**config.mk**
```make
export PLATFORM = asap7
export DESIGN_NAME = canonical_huffman_decoder
export DESIGN_NICKNAME = d
export VERILOG_FILES = /design/src/rtl/canonical_huffman_decoder.sv
export SDC_FILE = /design/constraint.sdc
export NUM_CORES = 2
export LEC_CHECK = 0
export BUFFER_PORTS_ARGS = -buffer_cell BUFx2_ASAP7_75t_R
export CORE_MARGIN = 0.5
export CORE_UTILIZATION = 40
export CORNER = TC
export CTS_BUF_LIST = BUFx8_ASAP7_75t_R
export CTS_CLUSTER_SIZE = 8
export DETAILED_ROUTE_END_ITERATION = 16
export MAX_ROUTING_LAYER = M5
export SLEW_MARGIN = 30
export SYNTH_ARGS = -nofsm -noshare
export SYNTH_HDL_FRONTEND = slang
export SYNTH_SLANG_ARGS = --single-unit
```
**constraint.sdc**
```tcl
# times in ps, capacitances in fF
create_clock -name clk -period 900 [get_ports clk]
set_clock_uncertainty 15 [all_clocks]
set_input_delay 180 -clock clk [delete_from_list [all_inputs] [get_ports clk]]
set_output_delay 180 -clock clk [all_outputs]
set_load 0.5 [all_outputs]
```
**src/rtl/canonical_huffman_decoder.sv**
```systemverilog
// Bit-serial canonical Huffman decoder. The host loads per-length code counts and the
// canonically ordered symbol list; code bits arrive one per cycle, symbols leave under valid/ready.
module canonical_huffman_decoder #(
  parameter  int SYM_W   = 8,
  parameter  int NSYM    = 256,
  parameter  int MAX_LEN = 12,
  localparam int IW      = $clog2(NSYM) + 1,
  localparam int LW      = $clog2(MAX_LEN + 1)
) (
  input  logic             clk,
  input  logic             rst_n,
  input  logic             cfg_len_we,
  input  logic [LW-1:0]    cfg_len_idx,
  input  logic [IW-1:0]    cfg_len_cnt,
  input  logic             cfg_sym_we,
  input  logic [IW-2:0]    cfg_sym_addr,
  input  logic [SYM_W-1:0] cfg_sym_data,
  input  logic             start,
  input  logic             flush,
  input  logic             in_valid,
  input  logic             in_bit,
  output logic             in_ready,
  output logic             sym_valid,
  output logic [SYM_W-1:0] sym_data,
  input  logic             sym_ready,
  output logic             busy,
  output logic             err
);
  localparam int CW   = MAX_LEN + 1;
  localparam int NLEN = 1 << LW;

  typedef enum logic [1:0] {
    ST_IDLE   = 2'd0,
    ST_DECODE = 2'd1,
    ST_ERR    = 2'd2
  } state_e;

  state_e           state_q, state_d;
  logic [CW-3:0]    code_q, code_d;
  logic [CW-1:0]    first_q, first_d;
  logic [IW-1:0]    index_q, index_d;
  logic [LW-1:0]    len_q, len_d;
  logic             sym_valid_q, sym_valid_d;
  logic [SYM_W-1:0] sym_data_q, sym_data_d;
  logic [IW-1:0]    count_q [NLEN];
  logic [SYM_W-1:0] sym_mem_q [NSYM];

  logic             cfg_open_s;
  logic             len_ok_s;
  logic             accept_s;
  logic             pop_s;
  logic             match_s;
  logic [IW-1:0]    count_cur_s;
  logic [CW-1:0]    code_ext_s;
  logic [CW-1:0]    diff_s;
  logic [CW-1:0]    first_sum_s;
  logic [IW-2:0]    sym_addr_s;

  // Datapath: the candidate code of the current length and its offset into that length's block.
  always_comb begin
    cfg_open_s  = (state_q == ST_IDLE) && !flush;
    len_ok_s    = (cfg_len_idx != {LW{1'b0}}) && (cfg_len_idx <= LW'(MAX_LEN));
    count_cur_s = count_q[len_q];
    code_ext_s  = {1'b0, code_q, in_bit};
    diff_s      = code_ext_s - first_q;
    match_s     = diff_s < CW'(count_cur_s);
    first_sum_s = first_q + CW'(count_cur_s);
    sym_addr_s  = index_q[IW-2:0] + diff_s[IW-2:0];
    in_ready    = (state_q == ST_DECODE) && (!sym_valid_q || sym_ready);
    accept_s    = in_valid && in_ready;
    pop_s       = sym_valid_q && sym_ready;
  end

  // Next-state: decode step per accepted bit, output slot handshake, flush override.
  always_comb begin
    state_d     = state_q;
    code_d      = code_q;
    first_d     = first_q;
    index_d     = index_q;
    len_d       = len_q;
    sym_data_d  = sym_data_q;
    if (pop_s) begin
      sym_valid_d = 1'b0;
    end else begin
      sym_valid_d = sym_valid_q;
    end
    case (state_q)
      ST_IDLE: begin
        if (start) begin
          state_d = ST_DECODE;
          code_d  = {(CW-2){1'b0}};
          first_d = {CW{1'b0}};
          index_d = {IW{1'b0}};
          len_d   = LW'(1);
        end else begin
          state_d = ST_IDLE;
        end
      end
      ST_DECODE: begin
        if (accept_s && match_s) begin
          sym_valid_d = 1'b1;
          sym_data_d  = sym_mem_q[sym_addr_s];
          code_d      = {(CW-2){1'b0}};
          first_d     = {CW{1'b0}};
          index_d     = {IW{1'b0}};
          len_d       = LW'(1);
        end else if (accept_s && (len_q == LW'(MAX_LEN))) begin
          state_d = ST_ERR;
        end else if (accept_s) begin
          index_d = index_q + count_cur_s;
          // first is advanced to the next length's block base before the next compare
          first_d = first_sum_s << 1'b1;
          code_d  = code_ext_s[CW-3:0];
          len_d   = len_q + LW'(1);
        end else begin
          state_d = ST_DECODE;
        end
      end
      ST_ERR: begin
        state_d = ST_ERR;
      end
      default: begin
        state_d = ST_IDLE;
      end
    endcase
    if (flush) begin
      state_d     = ST_IDLE;
      sym_valid_d = 1'b0;
      code_d      = {(CW-2){1'b0}};
      first_d     = {CW{1'b0}};
      index_d     = {IW{1'b0}};
      len_d       = LW'(1);
    end else begin
      sym_valid_d = sym_valid_d;
    end
  end

  // Control and output registers.
  always_ff @(posedge clk) begin
    if (!rst_n) begin
      state_q     <= ST_IDLE;
      code_q      <= {(CW-2){1'b0}};
      first_q     <= {CW{1'b0}};
      index_q     <= {IW{1'b0}};
      len_q       <= LW'(1);
      sym_valid_q <= 1'b0;
      sym_data_q  <= {SYM_W{1'b0}};
    end else begin
      state_q     <= state_d;
      code_q      <= code_d;
      first_q     <= first_d;
      index_q     <= index_d;
      len_q       <= len_d;
      sym_valid_q <= sym_valid_d;
      sym_data_q  <= sym_data_d;
    end
  end

  // Per-length code counts; only writable while idle.
  always_ff @(posedge clk) begin
    if (!rst_n) begin
      for (int i = 0; i < NLEN; i++) begin
        count_q[i] <= {IW{1'b0}};
      end
    end else if (cfg_open_s && cfg_len_we && len_ok_s) begin
      count_q[cfg_len_idx] <= cfg_len_cnt;
    end
  end

  // Symbol table has no reset so it can map onto plain RAM.
  always_ff @(posedge clk) begin
    if (cfg_open_s && cfg_sym_we) begin
      sym_mem_q[cfg_sym_addr] <= cfg_sym_data;
    end
  end

  assign sym_valid = sym_valid_q;
  assign sym_data  = sym_data_q;
  assign busy      = (state_q != ST_IDLE);
  assign err       = (state_q == ST_ERR);

endmodule

```
==> flow_summary.yaml <==
outcome:
  status: "finished, final reports clean"
synthesis:
  synth_largest_area_cell: "DFFHQNx1"
  yosysWarnings: 1
  synth_async_sr_flop_share_pct: 0
  syn-cell-area_sq_um: 1530
  ys_seq_elements: 2206
  seq_area_frac_synth_pct: 42.1
  synth.most_common_cell: "AO21x1"
  synth_top_area_share_pct: 42.1
  syn_inst: 12198
  synthTopCellsByArea: "DFFHQNx1, AO21x1, NOR2x1, BUFx2, AND2x2"
  ys_types: 46
  synth_nets: 12251
  ys.flop_type: "DFFHQNx1"
  syn-mean-instance-area_sq_um: 0.125
  synth_commonest_cells: "AO21x1, DFFHQNx1, NOR2x1"
worst_setup_path:
  worstPathRequired_ps: 1001
  cp-end-kind: "register"
  crit_arrival_ps: 902
  critPathKind: "reg -> reg"
  worstPathMaxFanout: 18
  startpoint_type: "register"
sta:
  max_freq_mhz: 1250
  rsz0062_at_grt: "no"
  relSlewSlack_pct: 10.1
  fin_crit_sh_pct: 88.9
  layout_min_cycle_time_ps: 800
  drv_slew: 0
  finalHoldViolCount: 0
  worst_slack_ps: 99.7
  tightest_slew_ps: 288
  fin_tns_setup_ps: 0
  setup-violations-final: 0
layout:
  layout.cells.non_filler: 12229
  antennaDiodeCount: 0
  fillerInstances: 17428
  nets: 11567
  syn2layout_area_growth_pct: 1.34
  drive_gt1_share_pct: 18.0
min_path:
  min_path_type: "reg -> reg"
routing:
  drc: 0
  drt_iter0_markers: 2459
  post_drt_wl_per_cell_microns: 3.15
  wl_microns: 38600
  route.m3.wl_microns: 17900
  ant_nets: 0
  wl_m2_microns: 15800
  vias: 103943
  routed_via_density: 8.50
  firstDrtPassIters: 5
  m4_length_microns: 4110
global_routing:
  grt_pass1_wl_microns: 56000
  grt_use_total_pct: 14.6
  gr-total-overflow: 0
  grt_max_degree: 105
  grt_pass1_vias: 90777
clocking:
  postCtsSetupRepairBufs: 0
  cts.sinks: 2206
  clk_pin_slew_worst_paths_ps: 14
  cts_tree: "done"
  post_cts_resized: 0
  cts_buffer_depth: 4
  cts_hold_buf: 0
  root_buffer: "BUFx8"
  h-tree-depth: 5
  cts_inserted_buffers: 314
  clkLatencyLatePin_ps: 136
floorplan:
  rows: 228
  io_pins: 50
  die_h_microns: 62.8
  core_area_sq_um: 3800
  dieWidth_microns: 62.8
  die-area_sq_um: 3950
  initial_core_util_pct: 40.2
placed_design:
  pre_cts_slack_ps: 52.8
  io_buffers: 49
  gp_congestion: 0.637
  placedCellCount: 11863
  dp_hpwl_microns: 23500
flow_run:
  maxCapViolCount: 0
pwr:
  power_leakage_nw: 1540
  ir_worst_vdd_v: 0.00130
  fin_total_pwr_w: 0.00599
  power_density_nw_per_um2: 3870
==> cells in the final DEF (no fill, tap or decap), types with 44 or more instances in the layout <==
cell type / instances
AOI211x1: 75
OA211x2: 382
BUFx3: 106
BUFx6f: 63
OR2x2: 164
AOI21x1: 195
BUFx8: 325
AO32x1: 63
INVx1: 232
NOR2x1: 2083
AND3x1: 420
DFFHQNx1: 2206
OR3x1: 184
NAND2x1: 549
OA21x2: 44
AO21x1: 3318
AND2x2: 786
==> power by group <==
part / switching, W / internal [W] / total [W]
clock network: 0.00103 / 0.00121 / 0.00224
registers: 0.0000884 / 0.00312 / 0.00321
logic: 0.000279 / 0.000262 / 0.000542
==> layer usage <==
metal	part of all wire (%)	GRT usage, %
M7	0	-
M6	0	-
M5	2.0	1.62
M4	11	3.22
M3	46	22.0
M2	41	28.1
==> flip-flops by register name (all words and copies together) (netlist names), named ones only <==
signal and count:
index_q 8, sym_valid 1, sym_data 8, sym_mem_q 2048, state_q 2, first_q 12, count_q 108, code_q 11
len_q 4
==> worst max-delay path: stages (launching register included) <==
cell      delay (ps)
DFFHQNx1          60
INVx1             22
AND2x2            27
FAx1              56
BUFx3             28
INVx1             15
FAx1              27
FAx1              44
FAx1              29
INVx1             21
FAx1             100
BUFx6f            44
INVx2             43
BUFx6f            37
OA211x2           72
OA33x2            45
OA211x2           42
OAI21x1           12
==> metrics by stage <==
stage / hold slack (ps) / instance area (sq um) / util [%]
6_report: 49.5 / 1550 / 40.8
3_3_place_gp: 50.1 / 1480 / 39.0
4_1_cts: 41.0 / 1540 / 40.5
3_5_place_dp: 48.7 / 1480 / 39.0
2_1_floorplan: 46.3 / 1530 / -
5_1_grt: 47.6 / 1550 / 40.8
==> final timing paths <==
path	start	to	slack [ps]	cells after the start
max	first_q[1]	sym_data[5]	100	17
min	sym_data[5]	sym_data[5]	49	2
max reg2reg	first_q[1]	sym_data[5]	100	17
min reg2reg	sym_data[5]	sym_data[5]	49	2
==> final cells by class <==
class	instances	area [sq um]	area share [%]
multi-input combinational	8498	783	50.5
inverter	235	10.5	0.680
sequential	2206	643	41.5
clock inverter	25	2.19	0.141
timing repair buffer	259	35.4	2.28
clock buffer	320	56.0	3.61
tap	686	20.0	1.29
==> cells by family (layout without fill, tap and decap cells) <==
family	Yosys count	after routing	share of synthesized area (%)
and+or+nand+nor	4234	4234	24.3
AOI/OAI and AO/OA	4200	4200	26.2
DFF	2206	2206	42.1
buffers and inverters	1494	839	6.78
xor gates and xnor gates	33	33	0.346
adders and majority gates	31	31	0.337
(Power assumes the default switching activity.)
